## src/rtl/caxi4interconnect_fifo_downsize_if.sv

```systemverilog
// Handshake bundle for the width-down FIFO: wide write side and narrow
// valid/ready read side, plus the occupancy flags.
interface caxi4interconnect_fifo_downsize_if #(
   parameter int DATA_WIDTH_IN  = 128,
   parameter int DATA_WIDTH_OUT = 32
);
   localparam int LW = $clog2(DATA_WIDTH_IN / DATA_WIDTH_OUT);

   logic                      wr_en;
   logic [DATA_WIDTH_IN-1:0]  data_in;
   logic [LW-1:0]             wr_lanes;
   logic                      rd_ready;
   logic                      rd_valid;
   logic [DATA_WIDTH_OUT-1:0] data_out;
   logic                      rd_last;
   logic                      wr_overflow;
   logic                      fifo_full;
   logic                      fifo_empty;
   logic                      fifo_nearly_full;
   logic                      fifo_nearly_empty;
   logic                      fifo_one_from_full;

   // FIFO side
   modport slave (
      input  wr_en, data_in, wr_lanes, rd_ready,
      output rd_valid, data_out, rd_last, wr_overflow,
             fifo_full, fifo_empty, fifo_nearly_full,
             fifo_nearly_empty, fifo_one_from_full
   );

   // Producer / consumer side
   modport master (
      output wr_en, data_in, wr_lanes, rd_ready,
      input  rd_valid, data_out, rd_last, wr_overflow,
             fifo_full, fifo_empty, fifo_nearly_full,
             fifo_nearly_empty, fifo_one_from_full
   );
endinterface

```

## src/rtl/caxi4interconnect_fifo_downsize.sv

```systemverilog
// Width-down FIFO: stores one wide entry (plus its lane count) per write and
// replays it as narrow beats, lane 0 first, with first-word fall-through.
// Flags count whole entries; a partially drained head still counts as one.
module caxi4interconnect_fifo_downsize #(
   parameter int MEM_DEPTH           = 16,
   parameter int DATA_WIDTH_IN       = 128,
   parameter int DATA_WIDTH_OUT      = 32,
   parameter int NEARLY_FULL_THRESH  = 12,
   parameter int NEARLY_EMPTY_THRESH = 2
) (
   input  logic clk,
   input  logic rst,
   caxi4interconnect_fifo_downsize_if.slave bus
);
   localparam int R               = DATA_WIDTH_IN / DATA_WIDTH_OUT;
   localparam int LW              = $clog2(R);
   localparam bit CLAMP           = ($clog2(MEM_DEPTH) < 2);
   localparam int FIFO_SIZE       = CLAMP ? 4 : MEM_DEPTH;
   localparam int FIFO_ADDR_WIDTH = $clog2(FIFO_SIZE);
   localparam int CW              = $clog2(FIFO_SIZE + 1);
   localparam int NEARLY_FULL     = CLAMP ? 3 : NEARLY_FULL_THRESH;
   localparam int NEARLY_EMPTY    = CLAMP ? 1 : NEARLY_EMPTY_THRESH;
   localparam int EW              = DATA_WIDTH_IN + LW;

   localparam logic [CW-1:0]              C_FULL     = CW'(FIFO_SIZE);
   localparam logic [CW-1:0]              C_ONE_FULL = CW'(FIFO_SIZE - 1);
   localparam logic [CW-1:0]              C_NFULL    = CW'(NEARLY_FULL);
   localparam logic [CW-1:0]              C_NEMPTY   = CW'(NEARLY_EMPTY);
   localparam logic [FIFO_ADDR_WIDTH-1:0] C_LAST_PTR = FIFO_ADDR_WIDTH'(FIFO_SIZE - 1);

   logic [EW-1:0]              r_mem [FIFO_SIZE];
   logic [FIFO_ADDR_WIDTH-1:0] r_wrptr;
   logic [FIFO_ADDR_WIDTH-1:0] r_rdptr;
   logic [CW-1:0]              r_count;
   logic [LW-1:0]              r_lane_cnt;
   logic                       r_wr_overflow;

   logic [EW-1:0]             w_head;
   logic [LW-1:0]             w_head_lanes;
   logic [DATA_WIDTH_OUT-1:0] w_lane [2**LW];
   logic                      w_full;
   logic                      w_empty;
   logic                      w_wr_acc;
   logic                      w_beat;
   logic                      w_last;
   logic                      w_pop;

   // Pointers wrap explicitly so non-power-of-two depths also work.
   function automatic logic [FIFO_ADDR_WIDTH-1:0] ptr_inc(input logic [FIFO_ADDR_WIDTH-1:0] p);
      return (p == C_LAST_PTR) ? '0 : p + 1'b1;
   endfunction

   assign w_full       = (r_count == C_FULL);
   assign w_empty      = (r_count == '0);
   assign w_head       = r_mem[r_rdptr];
   assign w_head_lanes = w_head[EW-1 -: LW];

   // Split the head entry into lanes; slots beyond R read as zero.
   for (genvar gi = 0; gi < 2**LW; gi++) begin : g_lane
      if (gi < R) begin : g_used
         assign w_lane[gi] = w_head[DATA_WIDTH_OUT*gi +: DATA_WIDTH_OUT];
      end else begin : g_unused
         assign w_lane[gi] = '0;
      end
   end

   assign w_last   = !w_empty && (r_lane_cnt == w_head_lanes);
   assign w_wr_acc = bus.wr_en && !w_full;
   assign w_beat   = !w_empty && bus.rd_ready;
   assign w_pop    = w_beat && w_last;

   assign bus.rd_valid           = !w_empty;
   assign bus.data_out           = w_lane[r_lane_cnt];
   assign bus.rd_last            = w_last;
   assign bus.wr_overflow        = r_wr_overflow;
   assign bus.fifo_full          = w_full;
   assign bus.fifo_empty         = w_empty;
   assign bus.fifo_one_from_full = (r_count == C_ONE_FULL);
   assign bus.fifo_nearly_full   = (r_count >= C_NFULL);
   assign bus.fifo_nearly_empty  = (r_count <= C_NEMPTY);

   // Entry storage: no reset, contents are only meaningful below count.
   always_ff @(posedge clk) begin
      if (w_wr_acc) begin
         r_mem[r_wrptr] <= {bus.wr_lanes, bus.data_in};
      end
   end

   // Pointer, lane, occupancy and overflow-pulse state.
   always_ff @(posedge clk or posedge rst) begin
      if (rst) begin
         r_wrptr       <= '0;
         r_rdptr       <= '0;
         r_count       <= '0;
         r_lane_cnt    <= '0;
         r_wr_overflow <= 1'b0;
      end else begin
         if (w_wr_acc) begin
            r_wrptr <= ptr_inc(r_wrptr);
         end
         if (w_pop) begin
            r_rdptr    <= ptr_inc(r_rdptr);
            r_lane_cnt <= '0;
         end else if (w_beat) begin
            r_lane_cnt <= r_lane_cnt + 1'b1;
         end
         case ({w_wr_acc, w_pop})
            2'b10:   r_count <= r_count + 1'b1;
            2'b01:   r_count <= r_count - 1'b1;
            default: r_count <= r_count;
         endcase
         // A write arriving while full is dropped even if a pop frees a slot.
         r_wr_overflow <= bus.wr_en && w_full;
      end
   end
endmodule

```

## src/flat_wrapper.sv

```systemverilog
// flat-port wrapper written by rule: the top's interface ports become plain ports
module caxi4interconnect_fifo_downsize_flat 
#(
   parameter int MEM_DEPTH           = 16,
   parameter int DATA_WIDTH_IN       = 128,
   parameter int DATA_WIDTH_OUT      = 32,
   parameter int NEARLY_FULL_THRESH  = 12,
   parameter int NEARLY_EMPTY_THRESH = 2
)
  (clk, rst, bus_wr_en, bus_data_in, bus_wr_lanes, bus_rd_ready, bus_rd_valid, bus_data_out, bus_rd_last, bus_wr_overflow, bus_fifo_full, bus_fifo_empty, bus_fifo_nearly_full, bus_fifo_nearly_empty, bus_fifo_one_from_full);
  caxi4interconnect_fifo_downsize_if #(.DATA_WIDTH_IN(DATA_WIDTH_IN), .DATA_WIDTH_OUT(DATA_WIDTH_OUT)) bus_i ();
  input  logic clk;
  input  logic rst;
  input wire logic [$bits(bus_i.wr_en)-1:0] bus_wr_en;
  input wire logic [$bits(bus_i.data_in)-1:0] bus_data_in;
  input wire logic [$bits(bus_i.wr_lanes)-1:0] bus_wr_lanes;
  input wire logic [$bits(bus_i.rd_ready)-1:0] bus_rd_ready;
  output wire logic [$bits(bus_i.rd_valid)-1:0] bus_rd_valid;
  output wire logic [$bits(bus_i.data_out)-1:0] bus_data_out;
  output wire logic [$bits(bus_i.rd_last)-1:0] bus_rd_last;
  output wire logic [$bits(bus_i.wr_overflow)-1:0] bus_wr_overflow;
  output wire logic [$bits(bus_i.fifo_full)-1:0] bus_fifo_full;
  output wire logic [$bits(bus_i.fifo_empty)-1:0] bus_fifo_empty;
  output wire logic [$bits(bus_i.fifo_nearly_full)-1:0] bus_fifo_nearly_full;
  output wire logic [$bits(bus_i.fifo_nearly_empty)-1:0] bus_fifo_nearly_empty;
  output wire logic [$bits(bus_i.fifo_one_from_full)-1:0] bus_fifo_one_from_full;
  assign bus_i.wr_en = bus_wr_en;
  assign bus_i.data_in = bus_data_in;
  assign bus_i.wr_lanes = bus_wr_lanes;
  assign bus_i.rd_ready = bus_rd_ready;
  assign bus_rd_valid = bus_i.rd_valid;
  assign bus_data_out = bus_i.data_out;
  assign bus_rd_last = bus_i.rd_last;
  assign bus_wr_overflow = bus_i.wr_overflow;
  assign bus_fifo_full = bus_i.fifo_full;
  assign bus_fifo_empty = bus_i.fifo_empty;
  assign bus_fifo_nearly_full = bus_i.fifo_nearly_full;
  assign bus_fifo_nearly_empty = bus_i.fifo_nearly_empty;
  assign bus_fifo_one_from_full = bus_i.fifo_one_from_full;
  caxi4interconnect_fifo_downsize #(.MEM_DEPTH(MEM_DEPTH), .DATA_WIDTH_IN(DATA_WIDTH_IN), .DATA_WIDTH_OUT(DATA_WIDTH_OUT), .NEARLY_FULL_THRESH(NEARLY_FULL_THRESH), .NEARLY_EMPTY_THRESH(NEARLY_EMPTY_THRESH)) u_core (.clk(clk), .rst(rst), .bus(bus_i));
endmodule
```

## config.mk

```make
export PLATFORM = asap7
export DESIGN_NAME = caxi4interconnect_fifo_downsize_flat
export DESIGN_NICKNAME = d
export VERILOG_FILES = /design/src/rtl/caxi4interconnect_fifo_downsize_if.sv /design/src/rtl/caxi4interconnect_fifo_downsize.sv /design/src/flat_wrapper.sv
export SDC_FILE = /design/constraint.sdc
export NUM_CORES = 2
export LEC_CHECK = 0
export BUFFER_PORTS_ARGS = -buffer_cell BUFx2_ASAP7_75t_R
export CAP_MARGIN = 40
export CORE_ASPECT_RATIO = 0.7
export CORE_MARGIN = 1
export CORE_UTILIZATION = 63
export CORNER = BC
export DETAILED_ROUTE_END_ITERATION = 6
export GPL_TIMING_DRIVEN = 0
export PLACE_DENSITY = 0.82
export SKIP_CTS_REPAIR_TIMING = 1
export SLEW_MARGIN = 10
export SYNTH_ARGS = -nofsm -noshare
export SYNTH_HDL_FRONTEND = slang
export SYNTH_SLANG_ARGS = --single-unit
```

## constraint.sdc

```tcl
# times in ps, capacitances in fF
create_clock -name clk -period 500 [get_ports clk]
set_clock_uncertainty 5 [all_clocks]
set_input_delay 25 -clock clk [delete_from_list [all_inputs] [get_ports clk]]
set_output_delay 25 -clock clk [all_outputs]
set_load 2 [all_outputs]
```

## asap7_excerpts/config.mk

```make
# Some lines of asap7/config.mk
# A value set with ?= is a default, which the design's own settings replace.
export DONT_USE_CELLS          = *x1p*_ASAP7* *xp*_ASAP7*
export DONT_USE_CELLS          += SDF* ICG*
export IO_PLACER_H             ?= M4
export IO_PLACER_V             ?= M5
export MIN_ROUTING_LAYER       ?= M2
export MIN_CLK_ROUTING_LAYER   ?= M4
export MAX_ROUTING_LAYER       ?= M7
```

## asap7_excerpts/tech.lef

```lef
# Some lines of asap7/lef/asap7_tech_1x_201209.lef
LAYER M2
  TYPE ROUTING ;
  DIRECTION HORIZONTAL ;
  WIDTH 0.018 ;
  PITCH 0.045 0.036 ;
END M2
LAYER M3
  TYPE ROUTING ;
  DIRECTION VERTICAL ;
  PITCH 0.036 ;
  WIDTH 0.018 ;
END M3
LAYER M4
  TYPE ROUTING ;
  DIRECTION HORIZONTAL ;
  PITCH 0.048 ;
  WIDTH 0.024 ;
END M4
LAYER M5
  TYPE ROUTING ;
  DIRECTION VERTICAL ;
  PITCH 0.048 ;
  WIDTH 0.024 ;
END M5
LAYER M6
  TYPE ROUTING ;
  DIRECTION HORIZONTAL ;
  PITCH 0.064 ;
  WIDTH 0.032 ;
END M6
LAYER M7
  TYPE ROUTING ;
  DIRECTION VERTICAL ;
  PITCH 0.064 ;
  WIDTH 0.032 ;
  TYPE ROUTING ;
  DIRECTION VERTICAL ;
END M7
# Some lines of asap7/lef/asap7sc7p5t_28_R_1x_220121a.lef
SITE asap7sc7p5t
  CLASS CORE ;
  SIZE 0.054 BY 0.270 ;
END asap7sc7p5t
```

## asap7_excerpts/setRC.tcl

```tcl
# Some lines of asap7/setRC.tcl
# kohm/um and fF/um, for estimates until the routed wires are extracted.
set_layer_rc -layer M2 -resistance 4.62311E-02 -capacitance 1.84542E-01
set_layer_rc -layer M3 -resistance 3.63251E-02 -capacitance 1.53955E-01
set_layer_rc -layer M4 -resistance 2.03083E-02 -capacitance 1.89434E-01
set_layer_rc -layer M5 -resistance 1.93005E-02 -capacitance 1.71593E-01
set_layer_rc -layer M6 -resistance 1.18619E-02 -capacitance 1.76146E-01
set_layer_rc -layer M7 -resistance 1.25311E-02 -capacitance 1.47030E-01
set_wire_rc -signal -resistance 3.23151E-02 -capacitance 1.73323E-01
set_wire_rc -clock -resistance 5.13971E-02 -capacitance 1.44549E-01
```

## asap7_excerpts/cells.lib

```liberty
/* Excerpt of the cell library that the flow read, with its values unchanged. Cells: for some kinds
   of gate, the type with the most total area after synthesis. It also covers part of the worst
   setup path after layout. Delay tables are given for some arcs of that path. Units and nominal
   conditions, the same in each file, are given once. Other cells, attributes and tables are
   omitted. */
/* asap7/lib/NLDM/asap7sc7p5t_AO_RVT_FF_nldm_211120.lib.gz */
library (asap7sc7p5t_AO_RVT_FF_nldm_211120) {
  delay_model : table_lookup;
  capacitive_load_unit (1,ff);
  leakage_power_unit : "1pW";
  time_unit : "1ps";
  voltage_unit : "1V";
  nom_temperature : 0;
  nom_voltage : 0.77;
  operating_conditions (PVT_0P77V_0C) {
    process : 1;
    temperature : 0;
    voltage : 0.77;
  }
  cell (AO21x1_ASAP7_75t_R) {
    area : 0.08748;
    leakage_power () {
      value : 82.0151;
    }
    pin (Y) {
      direction : output;
      function : "(A1 * A2) + (B)";
    }
    pin (A1) {
      direction : input;
      capacitance : 0.620008;
    }
    pin (A2) {
      direction : input;
      capacitance : 0.634173;
    }
    pin (B) {
      direction : input;
      capacitance : 0.634463;
    }
  }
}
/* asap7/lib/NLDM/asap7sc7p5t_INVBUF_RVT_FF_nldm_220122.lib.gz */
library (asap7sc7p5t_INVBUF_RVT_FF_nldm_211120) {
  lu_table_template (delay_template_7x7_x1) {
    variable_1 : input_net_transition;
    variable_2 : total_output_net_capacitance;
  }
  cell (BUFx2_ASAP7_75t_R) {
    area : 0.0729;
    pin (Y) {
      direction : output;
      function : "A";
      timing () {
        related_pin : "A";
        timing_sense : positive_unate;
        timing_type : combinational;
        cell_rise (delay_template_7x7_x1) {
          index_1 ("5, 10, 20, 40, 80, 160, 320");
          index_2 ("1.44, 2.88, 5.76, 11.52, 23.04, 46.08, 92.16");
          values ( \
            "12.833, 15.1458, 19.2469, 27.0069, 42.2618, 72.6543, 133.354", \
            "14.375, 16.6819, 20.7855, 28.5441, 43.7948, 74.1835, 134.892", \
            "17.1077, 19.4002, 23.4934, 31.2509, 46.5124, 76.8973, 137.61", \
            "20.8177, 23.184, 27.2907, 35.1222, 50.3904, 80.7705, 141.482", \
            "25.6039, 28.1015, 32.3042, 40.0777, 55.4388, 85.8452, 146.558", \
            "31.6728, 34.398, 38.8072, 46.5747, 61.8341, 92.0182, 152.527", \
            "38.4882, 41.6179, 46.4592, 54.3858, 69.8277, 100.137, 160.306" \
          );
        }
      }
    }
    pin (A) {
      direction : input;
      capacitance : 0.577042;
    }
  }
}
/* asap7/lib/NLDM/asap7sc7p5t_OA_RVT_FF_nldm_211120.lib.gz */
library (asap7sc7p5t_OA_RVT_FF_nldm_211120) {
  lu_table_template (delay_template_7x7_x1) {
    variable_1 : input_net_transition;
    variable_2 : total_output_net_capacitance;
  }
  cell (OA211x2_ASAP7_75t_R) {
    area : 0.11664;
    leakage_power () {
      value : 109.87;
    }
    pin (Y) {
      direction : output;
      function : "(A1 * B * C) + (A2 * B * C)";
    }
    pin (A1) {
      direction : input;
      capacitance : 0.541166;
    }
    pin (A2) {
      direction : input;
      capacitance : 0.570419;
    }
    pin (B) {
      direction : input;
      capacitance : 0.437017;
    }
    pin (C) {
      direction : input;
      capacitance : 0.447261;
    }
  }
  cell (OAI21x1_ASAP7_75t_R) {
    area : 0.11664;
    pin (Y) {
      direction : output;
      function : "(!A1 * !A2) + (!B)";
      timing () {
        related_pin : "A2";
        timing_sense : negative_unate;
        timing_type : combinational;
        cell_rise (delay_template_7x7_x1) {
          index_1 ("5, 10, 20, 40, 80, 160, 320");
          index_2 ("0.72, 1.44, 2.88, 5.76, 11.52, 23.04, 46.08");
          values ( \
            "7.62249, 9.5004, 13.1941, 20.5259, 35.1274, 64.3086, 122.646", \
            "8.79694, 10.7015, 14.4116, 21.754, 36.3768, 65.5727, 123.861", \
            "10.6223, 12.7978, 16.8088, 24.1873, 38.8103, 68.0325, 126.366", \
            "13.2696, 15.9262, 20.5735, 28.794, 43.4584, 72.717, 131.206", \
            "17.2274, 20.5181, 26.2519, 36.0986, 52.9224, 82.4706, 140.835", \
            "23.354, 27.4966, 34.5892, 46.7621, 66.4664, 100.974, 160.968", \
            "32.9131, 38.2257, 47.4283, 62.7154, 87.3468, 128.026, 197.173" \
          );
        }
      }
    }
    pin (A1) {
      direction : input;
      capacitance : 1.23921;
    }
    pin (A2) {
      direction : input;
      capacitance : 1.07892;
    }
    pin (B) {
      direction : input;
      capacitance : 1.37889;
    }
  }
}
/* asap7/lib/NLDM/asap7sc7p5t_SIMPLE_RVT_FF_nldm_211120.lib.gz */
library (asap7sc7p5t_SIMPLE_RVT_FF_nldm_250407) {
  lu_table_template (delay_template_7x7) {
    variable_1 : input_net_transition;
    variable_2 : total_output_net_capacitance;
  }
  cell (AND3x1_ASAP7_75t_R) {
    area : 0.08748;
    pin (Y) {
      direction : output;
      function : "(A * B * C)";
      timing () {
        related_pin : "B";
        timing_sense : positive_unate;
        timing_type : combinational;
        cell_rise (delay_template_7x7) {
          index_1 ("5, 10, 20, 40, 80, 160, 320");
          index_2 ("0.72, 1.44, 2.88, 5.76, 11.52, 23.04, 46.08");
          values ( \
            "16.7725, 19.377, 23.8259, 31.8249, 47.072, 77.2787, 137.556", \
            "17.7186, 20.3156, 24.7689, 32.771, 48.0234, 78.2219, 138.515", \
            "19.5793, 22.1907, 26.653, 34.652, 49.9277, 80.1295, 140.418", \
            "22.2795, 24.9614, 29.5257, 37.6974, 53.023, 83.2383, 143.532", \
            "26.2325, 28.9676, 33.5729, 41.7565, 57.2065, 87.5833, 147.897", \
            "31.7725, 34.6854, 39.4779, 47.7063, 63.1082, 93.4879, 153.993", \
            "39.2848, 42.629, 47.7858, 56.3258, 71.9671, 102.407, 162.912" \
          );
        }
      }
    }
    pin (A) {
      direction : input;
      capacitance : 0.653322;
    }
    pin (B) {
      direction : input;
      capacitance : 0.612447;
    }
    pin (C) {
      direction : input;
      capacitance : 0.645417;
    }
  }
  cell (NOR2x1_ASAP7_75t_R) {
    area : 0.08748;
    cell_leakage_power : 45.8729;
    leakage_power () {
      value : 45.8729;
    }
    pin (Y) {
      direction : output;
      function : "(!A * !B)";
    }
    pin (A) {
      direction : input;
      capacitance : 1.08944;
    }
    pin (B) {
      direction : input;
      capacitance : 1.10419;
    }
  }
}
/* asap7/lib/NLDM/asap7sc7p5t_SEQ_RVT_FF_nldm_220123.lib */
library (asap7sc7p5t_SEQ_RVT_FF_nldm_220123) {
  cell (DFFHQNx1_ASAP7_75t_R) {
    area : 0.2916;
    leakage_power () {
      value : 150.698;
    }
    pin (QN) {
      direction : output;
      function : "IQN";
    }
    pin (CLK) {
      direction : input;
      capacitance : 0.52201;
    }
    pin (D) {
      direction : input;
      capacitance : 0.62135;
    }
    ff (IQN,IQNN) {
      clocked_on : "CLK";
      next_state : "!D";
    }
  }
}
```

### Yosys cells after proc, flatten, opt, wreduce, memory -nomap -nowiden

Memories as Yosys holds them, arrays and structs flattened.
Index checks and enable logic that the tools add are counted.

* input bits: 134
* register bits after elaboration: 16
* output and inout bits: 40
* word-level logic and storage cells: 42
* memories: 1
* RAM bits: 2080

* order comparisons: 3
* bitwise operators: 1
* equality and inequality tests: 7
* add/sub/neg operators: 5
* reductions and logical operators: 10
* mux-type cells: 10

Memories
* u_core.r_mem: depth 16, bits a word 130, rd ports 1, clocked after Yosys merged registers in 0, write ports 1, line caxi4interconnect_fifo_downsize.sv:31 `logic [EW-1:0] r_mem [FIFO_SIZE];`

Operator list (count)
* 32-bit binary-select mux with 2-bit select: 1
* 32-bit 2-to-1 mux: 2
* 5-bit case mux with 2 select lines: 1
* 4-bit by 1-bit adder with 4-bit output (second input constant): 2
* 4-bit equality test (second input constant): 2
* 4-bit 2-to-1 mux: 2
* 5-bit by 1-bit adder with 5-bit output (second input constant): 1
* 5-bit by 4-bit equality test with 1-bit output (second input constant): 1
* 5-bit equality test (second input constant): 1
* 5-bit by 4-bit >= comparator with 1-bit output (second input constant): 1
* 5-bit by 2-bit <= comparator with 1-bit output (second input constant): 1
* 1-bit logical AND: 5
* 5-bit logical NOT: 1
* 5-bit by 1-bit subtractor with 5-bit output (second input constant): 1
* 2-bit 2-to-1 mux: 2
* 2-bit nonzero test: 2
* 3-bit >= comparator (second input constant): 1
* 2-bit NOT with 3-bit output: 1
* 2-bit by 1-bit adder with 2-bit output (second input constant): 1
* 2-bit by 1-bit equality test with 1-bit output (second input constant): 1
* 2-bit equality test: 1
* 2-bit equality test (second input constant): 1
* 1-bit logical NOT: 2
* 1-bit 2-to-1 mux: 2

### Logic depth before layout (Yosys ltp)

* depth in word-level cells: 6
* gate-level depth with buffers: 17
* depth with buffers taken out: 14

### Least setup slack after synthesis

Ideal clock, no wire load.

* path type: register to register
* start point: register u_core.r_rdptr[0]
* end point: register u_core.r_count[2]
* buffers on the path: 3
* path slack: 117.4 ps
* stages on the path, launching flop included: 17
* clock period less this slack: 382.6 ps
* data required time: 480.2 ps
* setup time: 14.8 ps
* arrival time: 362.8 ps
* cells stage by stage: DFFASRHQNx1 BUFx6f BUFx12f NAND2x1 OA211x2 OR3x2 NAND3x1 AND4x1 AND4x1 BUFx3 AND2x2 FAx1 INVx1 FAx1 NAND2x1 AO21x1 OA211x2

* longest elaborated chain between the ends: 6
* elaborated cells between the ends (all ways): 8
* classes of those cells: 3 x eq/ne; 1 x mux; 3 x reduce/logical; 1 x memory

Ends and longest elaborated chain
* start: declaration: line caxi4interconnect_fifo_downsize.sv:33 `logic [FIFO_ADDR_WIDTH-1:0] r_rdptr;`
* start signal: assignment: line caxi4interconnect_fifo_downsize.sv:102 `r_rdptr <= ptr_inc(r_rdptr);`
* memory read 16 x 130 bit (*)
* 2-bit equality test (*): line caxi4interconnect_fifo_downsize.sv:67 `assign w_last = !w_empty && (r_lane_cnt == w_head_lanes);`
* 1-bit logical AND (*): line caxi4interconnect_fifo_downsize.sv:67
* 1-bit logical AND (*): line caxi4interconnect_fifo_downsize.sv:70 `assign w_pop = w_beat && w_last;`
* 2-bit by 1-bit equality test with 1-bit output / 2-bit equality test (equally long branches): line caxi4interconnect_fifo_downsize.sv:107 `case ({w_wr_acc, w_pop})`
* 5-bit case mux with 2 select lines / 2-bit nonzero test (equally long branches)
* end signal: assignment: line caxi4interconnect_fifo_downsize.sv:108 `2'b10: r_count <= r_count + 1'b1;`
* end signal: assignment: line caxi4interconnect_fifo_downsize.sv:109 `2'b01: r_count <= r_count - 1'b1;`
* end signal: assignment: line caxi4interconnect_fifo_downsize.sv:110 `default: r_count <= r_count;`
* end: declaration: line caxi4interconnect_fifo_downsize.sv:34 `logic [CW-1:0] r_count;`

Every way passes the cells marked *; elsewhere a longest branch is shown, timed or not.
A chain may end at the register's enable or synchronous reset.

### Worst setup path after layout

* start point: register u_core.r_rdptr[1]
* end point: output port bus_data_out[6]

* longest elaborated chain between the ends: 4

Ends and longest elaborated chain
* memory read 16 x 130 bit
* 32-bit binary-select mux with 2-bit select: line caxi4interconnect_fifo_downsize.sv:73 `assign bus.data_out = w_lane[r_lane_cnt];`
* 32-bit 2-to-1 mux (implied by the code) (2 in series): line caxi4interconnect_fifo_downsize.sv:73
* end: declaration: line flat_wrapper.sv:19 `output wire logic [$bits(bus_i.data_out)-1:0] bus_data_out;`

Every way passes these cells. The select of a mux whose other input is x is not followed.

### Use of the excerpt's cells after synthesis

Cells by type
* DFFHQNx1: count 2080, area of all instances 606.528 µm²
* AO21x1: count 2497, area of all instances 218.438 µm²
* NOR2x1: count 2085, area of all instances 182.396 µm²
* OA211x2: count 678, area of all instances 79.082 µm²
* BUFx2: count 970, area of all instances 70.713 µm²
* AND3x1: count 304, area of all instances 26.594 µm²
* OAI21x1: count 192, area of all instances 22.395 µm²
* other types (26): count 2564, area of all instances 204.251 µm²
* all cells: count 11370, area of all instances 1410.396 µm²

### Cell delays on the worst setup path of the routed design

With extracted wires. A load is pins plus wire; the timer also models wire resistance, so a delay can differ from the table's value at that load.

* path type: register to output
* launch clock arrival: 92.0 ps

Arc by arc
* DFFASRHQNx1: pins CLK to QN, edges rise to fall, input wire delay 0.0 ps, input transition 17.4 ps, fanout 1, output load 1.51 fF, cell delay 44.3 ps
* BUFx6f: pins A to Y, edges fall to fall, input wire delay 0.1 ps, input transition 19.5 ps, fanout 9, output load 19.36 fF, cell delay 21.0 ps
* BUFx12f: pins A to Y, edges fall to fall, input wire delay 2.4 ps, input transition 23.4 ps, fanout 10, output load 14.62 fF, cell delay 18.9 ps
* BUFx6f: pins A to Y, edges fall to fall, input wire delay 3.6 ps, input transition 16.4 ps, fanout 10, output load 23.62 fF, cell delay 19.6 ps
* BUFx12f: pins A to Y, edges fall to fall, input wire delay 11.2 ps, input transition 43.0 ps, fanout 6, output load 4.52 fF, cell delay 21.2 ps
* BUFx3: pins A to Y, edges fall to fall, input wire delay 0.4 ps, input transition 7.2 ps, fanout 11, output load 22.45 fF, cell delay 20.4 ps
* BUFx12f: pins A to Y, edges fall to fall, input wire delay 20.4 ps, input transition 75.0 ps, fanout 5, output load 9.68 fF, cell delay 26.6 ps
* BUFx4f: pins A to Y, edges fall to fall, input wire delay 5.6 ps, input transition 21.1 ps, fanout 10, output load 30.01 fF, cell delay 21.7 ps
* OAI21x1: pins A2 to Y, edges fall to rise, input wire delay 34.7 ps, input transition 112.9 ps, fanout 1, output load 0.82 fF, cell delay 20.2 ps
* AND3x2: pins B to Y, edges rise to rise, input wire delay 0.1 ps, input transition 24.5 ps, fanout 1, output load 3.90 fF, cell delay 28.5 ps
* OR3x2: pins B to Y, edges rise to rise, input wire delay 1.1 ps, input transition 19.9 ps, fanout 1, output load 6.92 fF, cell delay 21.5 ps
* AND3x1: pins B to Y, edges rise to rise, input wire delay 5.4 ps, input transition 30.8 ps, fanout 1, output load 1.17 fF, cell delay 22.6 ps
* AO21x1: pins B to Y, edges rise to rise, input wire delay 0.2 ps, input transition 13.0 ps, fanout 1, output load 2.81 fF, cell delay 18.0 ps
* BUFx2: pins A to Y, edges rise to rise, input wire delay 1.0 ps, input transition 21.5 ps, fanout 1, output load 2.11 fF, cell delay 18.4 ps

* arrival time: 501.5 ps
* data required time: 470.0 ps
* path slack: -31.5 ps

==> qor.yml <==
hold_viol: 2
p_int_uw: 26300
worstSetupPathType: "reg -> out"
initial_core_util_pct: 63.3
crit_required_ps: 470
die_w_um: 58.6
avgSynthCellArea_um2: 0.124
irDropWorstVdd_v: 0.0219
io_pins: 174
yosysWarningCount: 1
final_core_util_pct: 69.7
grt_pass1_wl_um: 82500
grt_usage_pct: 30.9
whs_ps: -1.02
end_kind: "primary output"
ant_nets: 0
cp-start-kind: "register"
grt_max_degree: 30
fin_setup_tns_ps: -466
synth_cell_type_count: 33
dp_slack_ps: 44.4
max_freq_mhz: 1880
fin_cells: 13000
drv_slew: 0
areaGrowthSynthToFinish_pct: 10.0
synthCells: 11400
coreArea_mm2: 0.00223
clk_latency_ps: 99
wl_per_cell_um: 5.17
nets: 12600
worst_pin_slew_ps: 194
yosys-top-cells-count: "2,497 x AO21x1, 2,085 x NOR2x1, 2,080 x DFFHQNx1"
failed_checks: "DRC, hold timing, setup timing"
grt_overflow_total: 0
power.share.clock_pct: 12.4
cts_max_path_buffers: 3
worst-path-max-fanout: 11
slew_headroom_pct: 39.4
synth_ff_type: "DFFHQNx1"
drv_cap: 0
worst_slack_ps: -31.5
row_count: 146
drt_pass1_iterations: 7
cts_root_buffer: "BUFx16f"
wirelength_um: 67000
hp-class: "in -> reg"
crit_path_frequent_cell: "BUFx12f"
place.gp.congestion: 0.830
setup_viol: 31
slowest_stage: "DFFASRHQNx1"
cts_tree: "built"
synth_area_mm2: 0.00141
dp_hpwl_um: 45200
power_density_mw_per_mm2: 28600
sw_frac_of_total_pct: 40.8
cts_made_buffers: 96
combPwrFrac_pct: 52.8
diodes: 0
vias: 130000
status: "complete, but fails checks"
grt_pass1_vias: 98100
p_leak_uw: 0.954
path_clk_slew_ps: 21
die_h_um: 41.6
drive_above_1_share_pct: 27.9
async_flop_share_pct: 0.763
p_seq_share_pct: 34.8
place_inst: 12000
drc: 1
grt_setup_unrepaired: "true"
period_share_pct: 106
drtIter0Drc: 5210
port-buffer-count: 173
viasPerCell: 10.1
synth_top_area_share_pct: 43.0
ys_ff_latch: 2096
path_cells: "BUFx6f > BUFx12f > BUFx6f > BUFx12f > BUFx3 > BUFx12f > BUFx4f > OAI21x1 > AND3x2 > OR3x2 > AND3x1 > AO21x1 > BUFx2"
dieArea_mm2: 0.00243
switchingPower_uw: 18100
yosysSeqAreaShare_pct: 43.4
slowest_delay_ps: 44
post-route-min-period_ps: 532
yosys.area.top_type: "DFFHQNx1"
synth_most_common_cell: "AO21x1"
cts_sinks: 2096
synthTopCellsByArea: "DFFHQNx1 43%, AO21x1 15%, NOR2x1 13%"
htree_levels: 3
cp.arrival_ps: 501
-- registers in the layout, summed over array words and instances, names as in the netlist --
register / cells
u_core.r_mem: 2080
u_core.r_count: 5
u_core.r_wrptr: 4
u_core.r_lane_cnt: 2
u_core.bus.wr_overflow: 1
u_core.r_rdptr: 4
-- worst max-delay path: cells and delay by family, from the launching register on --
kind / cells / cell delay (ps)
compound gates: 2 / 38
buf+inv: 8 / 168
flops: 1 / 44
simple gates: 3 / 73
-- area by class of cell --
cell class,count,area [um2]
Tie cell,16,0.700
Buffer,1052,80.9
Tap cell,440,12.8
Clock inverter,29,4.43
Timing Repair Buffer,965,70.6
Sequential cell,2096,613
Fill cell,10800,675
Inverter,696,30.5
Clock buffer,149,51.1
Multi-Input combinational cell,7520,688
-- cell families (layout without fill, tap and decap cells) --
kind of cell / count (synthesis) / after routing / synth area share [%]
and+or+nand+nor: 3927 / 3927 / 24.4
AOI/OAI and AO/OA: 3581 / 3581 / 24.2
DFF: 2096 / 2096 / 43.4
buffers and inverters: 1753 / 2891 / 7.76
xor gates and xnor gates: 10 / 10 / 0.117
adders and majority gates: 2 / 2 / 0.0289
other: 1 / 16 / 0.00310
-- worst paths after layout --
path                                                     from                             end  slack (ps)  depth (start not counted)
worst max register to register  u_core.r_rdptr[2]$_DFFE_PP0P_   u_core.r_count[3]$_DFFE_PP0P_          19                         15
max in group asynchronous                                 rst   u_core.r_rdptr[0]$_DFFE_PP0P_         454                          8
worst max-delay path            u_core.r_rdptr[1]$_DFFE_PP0P_                 bus_data_out[6]         -32                         13
min in group asynchronous                                 rst   u_core.r_wrptr[3]$_DFFE_PP0P_           8                          8
worst min register to register  u_core.r_mem[0][41]$_DFFE_PP_   u_core.r_mem[0][41]$_DFFE_PP_          42                          2
worst min-delay path                          bus_data_in[85]  u_core.r_mem[12][85]$_DFFE_PP_          -1                          6
-- cells in the final DEF (no fill, tap or decap), types with 192 or more instances in the layout --
cell / Yosys / final
AO21x1: 2497 / 2497
OA211x2: 678 / 678
NOR2x1: 2085 / 2085
OA21x2: 204 / 204
AND3x1: 304 / 303
INVx1: 696 / 695
NAND2x1: 688 / 688
DFFHQNx1: 2080 / 2080
OR3x1: 426 / 422
BUFx2: 970 / 1893
OAI21x1: 192 / 192
AND2x2: 372 / 372
-- layer usage --
layer  track usage [%]  up-vias  routed length, um
M1                   -    39600                  -
M2                55.3    64400              14500
M3                48.3    19200              24300
M4                32.3     5083              18900
M5                15.3     1806               5880
M6                7.10      326               2970
M7                1.05        -                513
-- per-stage QoR --
stage,cell area (um2),total power [uW]
after floorplan,1410,31300
after global placement,1440,36600
after detailed placement,1440,36900
after CTS,1490,42200
after global routing,1550,43900
final,1550,44400
-- power by group through the flow --
stage | registers, uW | logic [uW] | clock network, uW
finish | 15400 | 23400 | 5500
global route | 15500 | 22900 | 5530
CTS | 15300 | 21500 | 5370
detailed placement | 15500 | 21400 | 0
global placement | 15500 | 21100 | 0
floorplan | 15200 | 16100 | 0
Note: power is estimated with default switching activity, not from simulation.
